[src/rtl/div_pkg.sv]
// Shared types for the divide16 request dispatcher.
// Holds the dispatch state encoding, the MIN constant and the result flags.
package div_pkg;

  localparam int DIV_WIDTH = 16;
  localparam logic [DIV_WIDTH-1:0] MIN_VAL = {1'b1, {(DIV_WIDTH-1){1'b0}}};

  typedef enum logic [2:0] {
    ST_IDLE,
    ST_ISSUE,
    ST_ARM,
    ST_WAIT,
    ST_BYPASS
  } state_e;

  typedef struct packed {
    logic dbz;
    logic ovf;
    logic err;
  } flags_t;

endpackage

[src/rtl/div_req_fifo.sv]
// Request FIFO in front of the divider dispatcher.
// Pointers carry an extra wrap bit so full and empty need no counter.
module div_req_fifo #(
  parameter int W     = 36,
  parameter int DEPTH = 4
) (
  input  logic         clk,
  input  logic         rst,
  input  logic         push_i,
  input  logic [W-1:0] data_i,
  input  logic         pop_i,
  output logic [W-1:0] data_o,
  output logic         full_o,
  output logic         empty_o
);

  localparam int AW = $clog2(DEPTH);

  logic [W-1:0] mem_q [DEPTH];
  logic [AW:0]  wr_q;
  logic [AW:0]  rd_q;
  logic         do_push;
  logic         do_pop;

  assign full_o  = (wr_q[AW] != rd_q[AW]) &&
                   (wr_q[AW-1:0] == rd_q[AW-1:0]);
  assign empty_o = (wr_q == rd_q);
  assign do_pop  = pop_i && !empty_o;
  assign do_push = push_i && (!full_o || do_pop);
  assign data_o  = mem_q[rd_q[AW-1:0]];

  // Storage write; contents need no reset since empty masks them.
  always_ff @(posedge clk) begin
    if (do_push) mem_q[wr_q[AW-1:0]] <= data_i;
  end

  // Read and write pointer advance.
  always_ff @(posedge clk or posedge rst) begin
    if (rst) begin
      wr_q <= '0;
      rd_q <= '0;
    end else begin
      if (do_push) wr_q <= wr_q + 1'b1;
      if (do_pop)  rd_q <= rd_q + 1'b1;
    end
  end

endmodule

[src/rtl/div_dispatch.sv]
// Issues queued requests to divide16 one at a time.
// Zero divisor and MIN/-1 are answered locally without the divider.
module div_dispatch
  import div_pkg::*;
#(
  parameter int WIDTH   = 16,
  parameter int DEPTH   = 4,
  parameter int TAG_W   = 4,
  parameter int TIMEOUT = 64
) (
  input  logic             clk,
  input  logic             rst,
  input  logic             in_valid,
  output logic             in_ready,
  input  logic [WIDTH-1:0] in_dividend,
  input  logic [WIDTH-1:0] in_divisor,
  input  logic [TAG_W-1:0] in_tag,
  output logic             div_start,
  output logic [WIDTH-1:0] div_dividend,
  output logic [WIDTH-1:0] div_divisor,
  input  logic             div_done,
  input  logic [WIDTH-1:0] div_quotient,
  input  logic [WIDTH-1:0] div_remainder,
  output logic             out_valid,
  input  logic             out_ready,
  output logic [WIDTH-1:0] out_quotient,
  output logic [WIDTH-1:0] out_remainder,
  output logic [TAG_W-1:0] out_tag,
  output logic             out_dbz,
  output logic             out_ovf,
  output logic             out_err
);

  localparam int RW = 2 * WIDTH + TAG_W;
  localparam int CW = $clog2(TIMEOUT) + 1;
  localparam logic [WIDTH-1:0] MinV = {1'b1, {(WIDTH-1){1'b0}}};

  state_e           state_q, state_d;
  logic             fifo_full, fifo_empty;
  logic             push, pop, slot_free;
  logic [RW-1:0]    head;
  logic [WIDTH-1:0] h_a, h_b;
  logic [TAG_W-1:0] h_tag;
  logic             h_dbz, h_ovf;

  logic [TAG_W-1:0] tag_q;
  logic [WIDTH-1:0] div_a_q, div_b_q;
  logic [WIDTH-1:0] byp_q_q, byp_r_q;
  flags_t           byp_f_q;
  logic [CW-1:0]    wd_q;
  logic             wd_hit;

  logic             ld;
  logic [WIDTH-1:0] ld_q, ld_r;
  flags_t           ld_f;
  logic             out_valid_q, out_valid_d;
  logic [WIDTH-1:0] out_q_q, out_r_q;
  logic [TAG_W-1:0] out_tag_q;
  flags_t           out_f_q;

  assign push     = in_valid && in_ready;
  assign in_ready = !fifo_full;

  div_req_fifo #(
    .W     (RW),
    .DEPTH (DEPTH)
  ) u_fifo (
    .clk     (clk),
    .rst     (rst),
    .push_i  (push),
    .data_i  ({in_dividend, in_divisor, in_tag}),
    .pop_i   (pop),
    .data_o  (head),
    .full_o  (fifo_full),
    .empty_o (fifo_empty)
  );

  assign {h_a, h_b, h_tag} = head;
  assign h_dbz     = (h_b == '0);
  assign h_ovf     = (h_a == MinV) && (h_b == '1);
  assign slot_free = !out_valid_q || out_ready;
  assign pop       = (state_q == ST_IDLE) && !fifo_empty && slot_free;
  assign wd_hit    = (wd_q == CW'(TIMEOUT - 1));

  // Dispatch sequencing; ARM waits out a stale done from the last op.
  always_comb begin
    state_d = state_q;
    unique case (state_q)
      ST_IDLE: begin
        if (pop) state_d = (h_dbz || h_ovf) ? ST_BYPASS : ST_ISSUE;
      end
      ST_BYPASS: state_d = ST_IDLE;
      ST_ISSUE:  state_d = ST_ARM;
      ST_ARM: begin
        if (wd_hit)         state_d = ST_IDLE;
        else if (!div_done) state_d = ST_WAIT;
      end
      ST_WAIT: begin
        if (div_done || wd_hit) state_d = ST_IDLE;
      end
      default: state_d = ST_IDLE;
    endcase
  end

  // Pick what, if anything, lands in the output slot this cycle.
  always_comb begin
    ld   = 1'b0;
    ld_q = byp_q_q;
    ld_r = byp_r_q;
    ld_f = byp_f_q;
    if (state_q == ST_BYPASS) begin
      ld = 1'b1;
    end else if (state_q == ST_WAIT && div_done) begin
      ld   = 1'b1;
      ld_q = div_quotient;
      ld_r = div_remainder;
      ld_f = '0;
    end else if ((state_q == ST_ARM || state_q == ST_WAIT) && wd_hit) begin
      ld   = 1'b1;
      ld_q = '0;
      ld_r = '0;
      ld_f = '{dbz: 1'b0, ovf: 1'b0, err: 1'b1};
    end
  end

  assign out_valid_d = ld ? 1'b1 : (out_ready ? 1'b0 : out_valid_q);

  // State register.
  always_ff @(posedge clk or posedge rst) begin
    if (rst) state_q <= ST_IDLE;
    else     state_q <= state_d;
  end

  // Capture the popped request: bypass result or divider operands.
  always_ff @(posedge clk or posedge rst) begin
    if (rst) begin
      tag_q   <= '0;
      div_a_q <= '0;
      div_b_q <= '0;
      byp_q_q <= '0;
      byp_r_q <= '0;
      byp_f_q <= '0;
    end else if (pop) begin
      tag_q <= h_tag;
      if (h_dbz) begin
        byp_q_q <= '1;
        byp_r_q <= h_a;
        byp_f_q <= '{dbz: 1'b1, ovf: 1'b0, err: 1'b0};
      end else if (h_ovf) begin
        byp_q_q <= MinV;
        byp_r_q <= '0;
        byp_f_q <= '{dbz: 1'b0, ovf: 1'b1, err: 1'b0};
      end else begin
        div_a_q <= h_a;
        div_b_q <= h_b;
      end
    end
  end

  // Watchdog counts from the start pulse while the divider is busy.
  always_ff @(posedge clk or posedge rst) begin
    if (rst)                   wd_q <= '0;
    else if (state_q == ST_ISSUE) wd_q <= '0;
    else if (state_q == ST_ARM || state_q == ST_WAIT)
                               wd_q <= wd_q + CW'(1);
  end

  // Output slot; data only moves when a new result loads.
  always_ff @(posedge clk or posedge rst) begin
    if (rst) begin
      out_valid_q <= 1'b0;
      out_q_q     <= '0;
      out_r_q     <= '0;
      out_tag_q   <= '0;
      out_f_q     <= '0;
    end else begin
      out_valid_q <= out_valid_d;
      if (ld) begin
        out_q_q   <= ld_q;
        out_r_q   <= ld_r;
        out_tag_q <= tag_q;
        out_f_q   <= ld_f;
      end
    end
  end

  assign div_start     = (state_q == ST_ISSUE);
  assign div_dividend  = div_a_q;
  assign div_divisor   = div_b_q;
  assign out_valid     = out_valid_q;
  assign out_quotient  = out_q_q;
  assign out_remainder = out_r_q;
  assign out_tag       = out_tag_q;
  assign out_dbz       = out_f_q.dbz;
  assign out_ovf       = out_f_q.ovf;
  assign out_err       = out_f_q.err;

endmodule

[config.mk]
export PLATFORM = asap7
export DESIGN_NAME = div_dispatch
export DESIGN_NICKNAME = d
export VERILOG_FILES = /design/src/rtl/div_pkg.sv /design/src/rtl/div_req_fifo.sv /design/src/rtl/div_dispatch.sv
export SDC_FILE = /design/constraint.sdc
export NUM_CORES = 1
export LEC_CHECK = 0
export ABC_CLOCK_PERIOD_IN_PS = 720
export CELL_PAD_IN_SITES_DETAIL_PLACEMENT = 0
export CELL_PAD_IN_SITES_GLOBAL_PLACEMENT = 1
export CORE_MARGIN = 1
export CORE_UTILIZATION = 51
export CORNER = WC
export CTS_CLUSTER_SIZE = 24
export DETAILED_ROUTE_END_ITERATION = 7
export DONT_BUFFER_PORTS = 1
export PLACE_DENSITY_LB_ADDON = 0.25
export SLEW_MARGIN = 25
export SYNTH_ARGS = -nofsm -noshare
export SYNTH_HDL_FRONTEND = slang
export SYNTH_SLANG_ARGS = --single-unit
[constraint.sdc]
# times in ps, capacitances in fF
create_clock -name clk -period 720 [get_ports clk]
set_input_delay 108 -clock clk [delete_from_list [all_inputs] [get_ports clk]]
set_output_delay 108 -clock clk [all_outputs]
set_load 5 [all_outputs]
# == Yosys cells after proc, flatten, opt, wreduce, memory -nomap -nowiden ==
# Memories as Yosys holds them, arrays and structs flattened.
# Index checks and enable logic that the tools add are counted.
# word_totals
regBits,127
latchBits,0
ramBits,144
romBits,0
output_inout_bits,74
word_cells,93
n_memories,1
# op_classes
n_addsub,3
multipliers,0
div,0
magnitude_cmp,0
eq_ne,13
shift,0
n_mux,30
n_bitwise,2
n_reduce_logical,25
# mem_list
name,depth,width,read_ports,rd_ports_with_merged_regs,write_ports,line,text
u_fifo.mem_q,4,36,1,0,1,div_req_fifo.sv:19,logic [W-1:0] mem_q [DEPTH];
# op_table
cell,n
two-way mux 16 bit,10
== test 16 bit (second input constant),2
two-way mux 3 bit,10
zero test 16 bit,1
two-way mux 7 bit,2
case mux 3 bit (4 select lines),1
logical AND 1 bit,9
adder 7 x 1 -> 7 bit (second input constant),1
== test 7 x 6 -> 1 bit (second input constant),1
two-way mux 1 bit,7
adder 3 x 1 -> 3 bit (second input constant),2
== test 3 x 2 -> 1 bit (second input constant),2
AND reduction 3 bit,2
nonzero test 2 bit,3
logical OR 1 bit,5
== test 3 x 1 -> 1 bit (second input constant),1
== test 3 bit,1
== test 3 bit (second input constant),1
zero test 1 bit,3
zero test 3 bit,1
!= test 3 bit (second input constant),1
== test 2 bit,1
!= test 2 x 1 -> 1 bit (second input constant),1
!= test 2 bit (second input constant),1
other kinds (3),4

# == Logic depth before layout (Yosys ltp) ==
# Gate-level depths: netlist of the first run.
# depth
word_depth,9
mapped_depth,13

# == Hierarchy ==
# From an unflattened synthesis of the first run, not the netlist that was laid out.
# hier_totals
cells_unflattened,1276
area_unflattened_um2,176.928
# modules_own_cells
module,n_inst,cells_each,area_each_um2
div_req_fifo,1,761,102.643
div_dispatch,1,515,74.285

# == Worst setup path after synthesis of the first run ==
# OpenSTA, ideal clock, no wires.
# synth_timing
path_type,reg2reg
startpoint,reg u_fifo.rd_q[0]
endpoint,reg byp_r_q[8]
t_arrival_ps,558.4
t_required_ps,684.6
path_slack_ps,126.2
path_stages_with_launch,10
path_buffers,2
cell_sequence,DFFASRHQNx1 > INVx1 > BUFx2 > OA211x2 > OR4x1 > OR5x1 > OR2x2 > NOR2x1 > BUFx2 > AO22x1
# synth_between
elab_chain_cells,5
elab_cells_between_ends,12
classes_between,eq/ne: 3; mux: 1; reduce/logical: 7; memory: 1
# synth_rtl
item,line,text
from (decl),div_req_fifo.sv:21,logic [AW:0] rd_q;
from (signal assigned),div_req_fifo.sv:44,if (do_pop) rd_q <= rd_q + 1'b1;
memory (4 x 36 bit) / == test 3 bit (equally long branches),n/a,
== test 16 bit / zero test 1 bit (equally long branches),"div_dispatch.sv:80, div_dispatch.sv:82",
logical AND 1 bit (on tied branches),"div_dispatch.sv:80, div_dispatch.sv:82",
nonzero test 2 bit (no source line) / logical AND 1 bit (equally long branches),n/a,
AND reduction 2 bit (no source line),n/a,
to (signal assigned),div_dispatch.sv:141,byp_r_q <= '0;
to (signal assigned),div_dispatch.sv:147,byp_r_q <= h_a;
to (signal assigned),div_dispatch.sv:151,byp_r_q <= '0;
to (decl),div_dispatch.sv:48,"logic [WIDTH-1:0] byp_q_q, byp_r_q;"
# Several ways; a longest one is shown, not always the timed one.
# A chain may end at the register's enable or synchronous reset.

# == Worst setup path in the final report of the first run ==
# layout_timing
startpoint,reg u_fifo.rd_q[1]
endpoint,reg byp_r_q[8]
# The elaborated chain is that of the path after synthesis.

==> results of run 1 <==
## placed cells by master, fill, tap and decap left out, drive strengths merged, types with 26 or more instances in the layout
cell and n:
AO21 171, INV 176, TIEHI 111, DFFASRHQN 111, DFFHQN 144, NOR2 174, AOI21 39, NAND2 86
OR2 28, BUF 171, OA211 65, AND3 43, OA21 26
## power groups by stage
stage	Sequential, mW	Combinational, mW	Clock (mW)
after floorplan	0.699	0.829	0
after global placement	0.712	0.901	0
after detailed placement	0.713	0.907	0
after CTS	0.704	0.916	0.273
after global routing	0.713	0.962	0.285
final	0.703	0.914	0.269
## state kept, by name, indices dropped and copies added (netlist names), 4 cells and up
register	count
div_dividend	16
byp_r_q	16
u_fifo.mem_q	144
wd_q	7
out_tag	4
div_divisor	16
out_quotient	16
out_remainder	16
tag_q	4
## layout make-up
type | count | share of cell area, %
clock buffer | 57 | 4.05
clock inverter | 4 | 0.128
inverter | 172 | 3.93
multi-input combinational | 760 | 38.8
sequential | 255 | 43.5
tap | 136 | 2.05
tie | 111 | 2.51
timing repair buffer | 114 | 4.94
## repair_timing
action	in CTS	in global routing
setup endpoints to repair	0	0
hold endpoints to repair	214	38
hold buffers	54	23
## Yosys cell counts (15+ instances only)
cell type    count
AND2x2          21
AND3x1          43
AO21x1         171
AO221x1         17
AOI21x1         39
AOI22x1         15
BUFx2           57
BUFx3           19
DFFASRHQNx1    111
DFFHQNx1       144
INVx1          171
NAND2x1         86
NOR2x1         174
OA211x2         65
OA21x2          26
OR2x2           28
OR4x1           17
## cell families after synthesis
group	after synthesis	share of synthesized area, %
xor gates and xnor gates	8	0.739
DFF	255	48.4
buffers and inverters	256	8.36
and+or+nand+nor	384	19.7
other	1	0.0252
AOI/OAI and AO/OA	368	22.8
## per-layer routing
layer	track usage (%)	vias up	routed length, µm
M1	-	4450	-
M2	24.4	6169	1430
M3	17.9	532	1510
M4	2.88	118	313
M5	2.37	0	114
M6	0	0	0
M7	0	-	0
## per-stage QoR
step	cell area, µm²	total power, mW	setup WS, ps	hold WS (ps)
after global routing	193	1.96	15.1	0.280
after detailed placement	179	1.62	48.6	83.7
after CTS	191	1.89	40.4	3.35
after global placement	179	1.61	51.8	82.6
final	193	1.89	36.1	11.5
after floorplan	178	1.53	88.6	77.8
## worst min-delay path by stage
stage	start	end	slack, ps
after global placement	out_quotient[6]	out_quotient[6]	83
after detailed placement	out_quotient[13]	out_quotient[13]	84
after floorplan	byp_q_q[15]	byp_q_q[15]	78
final	div_remainder[3]	out_remainder[3]	12
after global routing	in_divisor[5]	u_fifo.mem_q[3][9]	0.3
after CTS	div_remainder[10]	out_remainder[10]	3
==> flow_summary.ini, run 1 <==
[power_and_ir_drop]
cellLeakagePower_nw = 1880
seqPwrFrac_pct = 37.3
p_comb_share_pct = 48.5
peakVddDrop_v = 0.00246
powerDensity_nw_per_um2 = 9770
p_clk_share_pct = 14.3
switching_power_mw = 0.727
intPower_mw = 1.16
swShare_pct = 38.6

[logic_synthesis]
synth_area_um2 = 174
ys_seq_elements = 255
yosysSeqAreaShare_pct = 48.4
async_reset_ff_share_pct = 43.5
yosysTopAreaCell = DFFASRHQNx1
syn_avg_cell_area_um2 = 0.137
synth_area_leaders = DFFASRHQNx1 (24%), DFFHQNx1 (24%), NOR2x1 (8.8%)
ys.flop_type = DFFHQNx1
synth_cell_type_count = 33
netlist.area_leader.share_pct = 24.2
ys.warnings.count = 1
synthCells = 1272

[critical_path]
crit_buf_inv = 2
critPathSlowestCell = DFFASRHQNx1
crit_family = simple AND/OR/NAND/NOR gates
r2r_cells = 9
endpoint_kind = register
worstPathRequired_ps = 841
path_max_fanout = 24
crit_top_cell = OR4x1
r2r_start = u_fifo.rd_q[1]
start_kind = register
startpoint = u_fifo.rd_q[1]
critPathKind = reg -> reg
r2r_slack_ps = 36
endpoint = byp_r_q[8]
rr_endpoint = byp_r_q[8]
cp_num_cells = 9
critical_path_arrival_ps = 804
critPathMaxStageDelay_ps = 92
crit_chain = BUFx6f > BUFx3 > NAND2x1 > OA211x2 > OR4x1 > OR5x1 > OR4x1 > AO21x1 > AO22x1

[timing]
slew_violations = 0
finClkSkew_ps = 10.5
rsz0062_at_grt = no
setup_tns_ps = 0
tightest_slew_ps = 211
hold_viol = 0
setup_viol = 0
fmax_mhz = 1460
fin_crit_sh_pct = 95.0
slew_headroom_pct = 33.9
layout_min_cycle_time_ps = 684

[clock_tree]
cts_root_buffer = BUFx4
cts.path.max_buffers = 3
cts_setup_buffers = 0
cts_resized = 0
cts.clk_slew.worst_paths_ps = 22
insertion_delay_ps = 135
h-tree-depth = 2
cts_inserted_buffers = 34
cts_sinks = 255
cts_tree = done

[floorplan]
core_area_um2 = 338
dieArea_um2 = 418
die_y_um = 20.5
rows = 68
initial_core_util_pct = 51.4
io_pins = 147
die_w_um = 20.5

[route]
detail_route.first_pass.iterations = 4
route.detailed.drc = 0
ant_nets = 0
vias = 11300
wl_um = 3370
first_iter_violations = 294
wl_per_cell_um = 2.09
via_per_inst = 7.00

[final_layout]
final_cells = 1609
fin_nets = 1521
regArea_um2 = 84.1
fin_util_pct = 57.1
drive_gt1_share_pct = 22.7
areaGrowthSynthToFinish_pct = 11.2
n_antenna_cell = 0
final.fill_count = 1791
multi_input_area_um2 = 75.0

[global_routing]
overflow = 0
grt_pass1_vias = 9900
grt_pass1_wl_um = 5200
grt_use_total_pct = 9.63
grt_max_degree = 58

[flow_run]
max_cap_viol_count = 0

[worst_hold_path]
hp-class = in -> reg
min_path_cells = 2

[place]
hpwl_um = 2430
gp_congestion = 0.596
dp.cells = 1471
portBuffers = 0

[outcome]
status = finished, final reports clean
Note: power is estimated with default switching activity, not from simulation.
==> run 2, diff against run 1 <==
Settings changed: ABC_CLOCK_PERIOD_IN_PS 720 to 740, CORE_MARGIN 1 to unset.
Clock period 720 ps to 740 ps, I/O delays scaled along.
==> flow_summary.ini, run 2 (synthesis gave the netlist of run 1 again) <==
[outcome]
status = finished, final reports clean

[floorplan]
dieArea_um2 = 418
rows = 68
io_pins = 147
die_w_um = 20.5
initial_core_util_pct = 51.4
core_area_um2 = 338
die_y_um = 20.5

[power_and_ir_drop]
p_comb_share_pct = 47.7
seqPwrFrac_pct = 37.2
swShare_pct = 38.4
powerDensity_nw_per_um2 = 9660
p_total_mw = 1.84
cellLeakagePower_nw = 1830
p_clk_share_pct = 15.1
intPower_mw = 1.13
switching_power_mw = 0.706
peakVddDrop_v = 0.00255

[timing]
slew_headroom_pct = 26.9
finClkSkew_ps = 9.35
layout_min_cycle_time_ps = 691
tightest_slew_ps = 234
fmax_mhz = 1450
setup_viol = 0
setup_tns_ps = 0
fin_crit_sh_pct = 93.4
whs_ps = 13.5
hold_viol = 0
slew_violations = 0
rsz0062_at_grt = no

[clock_tree]
insertion_delay_ps = 134
cts.clk_slew.worst_paths_ps = 22
cts_inserted_buffers = 34
cts_sinks = 255
cts_root_buffer = BUFx4
cts_tree = done
h-tree-depth = 2
cts_resized = 0
cts.path.max_buffers = 3

[global_routing]
grt_max_degree = 73
grt_pass1_wl_um = 5160
grt_use_total_pct = 9.58
overflow = 0
grt_pass1_vias = 9893

[place]
portBuffers = 0
gp_congestion = 0.592
hpwl_um = 2340

[critical_path]
worstPathRequired_ps = 859
path_max_fanout = 34
start_kind = register
critPathKind = reg -> reg
endpoint_kind = register
critical_path_arrival_ps = 810

[route]
first_iter_violations = 273
vias = 11200
wl_per_cell_um = 2.13
detail_route.first_pass.iterations = 4
route.m4.wl_um = 315
via_per_inst = 7.13
ant_nets = 0
wl_um = 3350
route.detailed.drc = 0
wl_m2_um = 1410
wl_m3_um = 1520

[final_layout]
layout_common_cells = NOR2x1 (174), AO21x1 (171), INVx1 (169)
drive_gt1_share_pct = 21.0
areaGrowthSynthToFinish_pct = 9.75
largest_reg_flops = 144
final.fill_count = 1809
final_common_cell = NOR2x1
fin_nets = 1485
n_antenna_cell = 0

[flow_run]
max_cap_viol_count = 0

[worst_hold_path]
hp-class = in -> reg
[run 2: routing by layer]
layer,GRT usage [%],share of wire [%]
M2,24.1,42
M3,18.0,45
M4,2.71,9.4
M5,2.27,3.3
M6,0,0
M7,0,0
[run 2: repair_timing]
action	4_1_cts	5_1_grt
endpoints found under the setup margin	0	0
hold buffers	54	0
setup buffers	0	0
endpoints found under the hold margin	211	0
[run 2: cell type report]
| cell class | instances | area, µm² | area share (%) |
|---|---|---|---|
| clock buffers | 59 | 8.56 | 4.49 |
| clock inverters | 1 | 0.0729 | 0.0383 |
| inverters | 172 | 7.60 | 3.99 |
| multi-input cells | 760 | 75.0 | 39.4 |
| flip-flops and latches | 255 | 84.1 | 44.1 |
| well taps | 136 | 3.97 | 2.08 |
| tie cells | 111 | 4.86 | 2.55 |
| repair buffers | 78 | 6.44 | 3.38 |
[run 2: through the flow]
| step | utilization [%] | cell area [µm²] | std cells | setup WS (ps) |
|---|---|---|---|---|
| after detailed placement | 52.6 | 178 | 1458 | 61.0 |
| after CTS | 56.4 | 191 | 1572 | 50.8 |
| after floorplan | - | 178 | 1382 | 106 |
| final | 56.4 | 191 | 1572 | 49.0 |
| after global routing | 56.4 | 191 | 1572 | 24.0 |
| after global placement | 52.6 | 178 | 1458 | 64.8 |
[run 2: power groups by stage]
stage	Combinational (mW)	Clock [mW]	Sequential, mW
floorplan	0.807	0	0.680
global placement	0.867	0	0.693
detailed placement	0.871	0	0.694
CTS	0.880	0.281	0.685
global route	0.922	0.293	0.694
finish	0.878	0.278	0.685
[run 2: critical path, stage by stage (launching register included)]
cell and delay (ps):
DFFASRHQNx1 130, BUFx6f 70, INVx2 65, AO211x2 50, AO22x1 42, OR5x1 83
OR4x1 74, AO21x1 89, AO22x1 66
[run 2: worst paths after layout]
| kind | start | end | slack [ps] | depth (start not counted) |
|---|---|---|---|---|
| setup / recovery | u_fifo.rd_q[1] | byp_r_q[11] | 49 | 8 |
| hold / removal | div_remainder[6] | out_remainder[6] | 13 | 2 |
| setup reg to reg | u_fifo.rd_q[1] | byp_r_q[11] | 49 | 8 |
| hold reg to reg | byp_q_q[15] | byp_q_q[15] | 83 | 1 |
| max in group asynchronous | rst | out_tag[2] | 515 | 3 |
| min in group asynchronous | rst | out_quotient[6] | 20 | 2 |
==> run 3, diff against run 2 <==
==> constraint.sdc (replaced) <==
# times in ps, capacitances in fF
create_clock -name clk -period 740 [get_ports clk]
set_input_delay 37 -clock clk [delete_from_list [all_inputs] [get_ports clk]]
set_output_delay 37 -clock clk [all_outputs]
set_load 5 [all_outputs]
==> flow_summary.ini, run 3 (synthesis gave the netlist of run 1 again) <==
[route]
wl_per_cell_um = 1.94
first_iter_violations = 273
wl_um = 3620
ant_nets = 0
route.detailed.drc = 0
detail_route.first_pass.iterations = 4
vias = 12500
via_per_inst = 6.70

[global_routing]
grt_max_degree = 80
overflow = 0
grt_pass1_vias = 11300
grt_use_total_pct = 10.2
grt_pass1_wl_um = 5550

[critical_path]
start_kind = register
rr_endpoint = byp_f_q[1]
r2r_cells = 9
endpoint = byp_f_q[1]
endpoint_kind = register
path_max_fanout = 48
critical_path_arrival_ps = 789
worstPathRequired_ps = 830
r2r_start = u_fifo.rd_q[1]
critPathKind = reg -> reg
r2r_slack_ps = 41
startpoint = u_fifo.rd_q[1]

[place]
portBuffers = 0
hpwl_um = 2330
dp.cells = 1456
gp_congestion = 0.572

[power_and_ir_drop]
p_comb_share_pct = 50.6
switching_power_mw = 0.738
cellLeakagePower_nw = 2150
seqPwrFrac_pct = 35.1
intPower_mw = 1.21
powerDensity_nw_per_um2 = 9190
peakVddDrop_v = 0.00250
p_total_mw = 1.95
swShare_pct = 37.8
p_clk_share_pct = 14.3

[floorplan]
dieArea_um2 = 418
core_area_um2 = 338
initial_core_util_pct = 51.4
rows = 68
io_pins = 147
die_y_um = 20.5
die_w_um = 20.5

[timing]
setup_tns_ps = 0
slew_violations = 0
slew_headroom_pct = 34.2
setup_viol = 0
layout_min_cycle_time_ps = 699
tightest_slew_ps = 211
fmax_mhz = 1430
finClkSkew_ps = 10.9
fin_crit_sh_pct = 94.5
rsz0062_at_grt = no
hold_viol = 0

[final_layout]
n_antenna_cell = 0
final_common_cell = BUFx2
multi_input_area_um2 = 75.0
drive_gt1_share_pct = 34.2
final.fill_count = 1808
final_cells = 1861
areaGrowthSynthToFinish_pct = 22.4
layout_common_cells = BUFx2 (361), NOR2x1 (174), AO21x1 (171)
fin_nets = 1776
largest_reg_flops = 144
regArea_um2 = 84.1

[clock_tree]
cts_setup_buffers = 0
h-tree-depth = 2
cts_tree = done
cts.path.max_buffers = 3
cts_sinks = 255
cts.clk_slew.worst_paths_ps = 22
cts_inserted_buffers = 34
cts_root_buffer = BUFx4
insertion_delay_ps = 135

[flow_run]
max_cap_viol_count = 0

[worst_hold_path]
hp-class = in -> async

[outcome]
status = finished, final reports clean
run 3: worst min path at each step:
stage	from	to	depth (start not counted)	slack [ps]
after floorplan	out_ready	out_valid	1	30
after global placement	out_ready	out_valid	1	30
after detailed placement	out_ready	out_valid	1	30
after CTS	div_quotient[15]	out_quotient[15]	2	-63
after global routing	div_quotient[4]	out_quotient[4]	6	6
final	rst	out_quotient[6]	6	11
run 3: repair_timing:
| item | CTS | global route |
|---|---|---|
| resized for setup | 0 | 0 |
| endpoints found under the hold margin | 219 | 55 |
| hold buffers | 304 | 39 |
run 3: through the flow:
| step | hold slack (ps) | util, % | setup WS, ps | instance area (µm²) |
|---|---|---|---|---|
| finish | 10.9 | 62.8 | 40.6 | 212 |
| global route | 6.43 | 62.8 | 16.7 | 212 |
| CTS | -63.2 | 61.7 | 43.2 | 209 |
| detailed placement | 30.3 | 52.6 | 54.4 | 178 |
| global placement | 30.1 | 52.6 | 60.5 | 178 |
| floorplan | 29.5 | - | 146 | 178 |
run 3: metal layers:
layer / GRT usage [%] / up-vias / routed length (µm)
M1: - / 4957 / -
M2: 24.6 / 6791 / 1460
M3: 20.6 / 618 / 1740
M4: 2.13 / 112 / 303
M5: 2.32 / 0 / 104
M6: 0 / 0 / 0
M7: 0 / - / 0
run 3: final cells by class:
cell class,instances,share of cell area [%]
Inverter,172,3.58
Clock buffer,57,4.01
Tap cell,136,1.87
Timing Repair Buffer,369,13.4
Clock inverter,1,0.0343
Sequential cell,255,39.6
Tie cell,111,2.29
Multi-Input combinational cell,760,35.3
run 3: power by group through the flow:
stage               sequential (mW)  clock, mW  combinational [mW]
floorplan                     0.680          0               0.807
global placement              0.693          0               0.866
detailed placement            0.694          0               0.872
CTS                           0.685      0.282               0.976
global route                  0.695      0.293                1.04
finish                        0.685      0.279               0.988
run 3: critical path: stages (launching register included):
cell and delay [ps]:
DFFASRHQNx1 133, BUFx6f 85, NAND2x1 23, OA211x2 62, OR4x1 67, OR5x1 78
OR4x1 60, BUFx3 62, OR2x2 56, AOI21x1 20
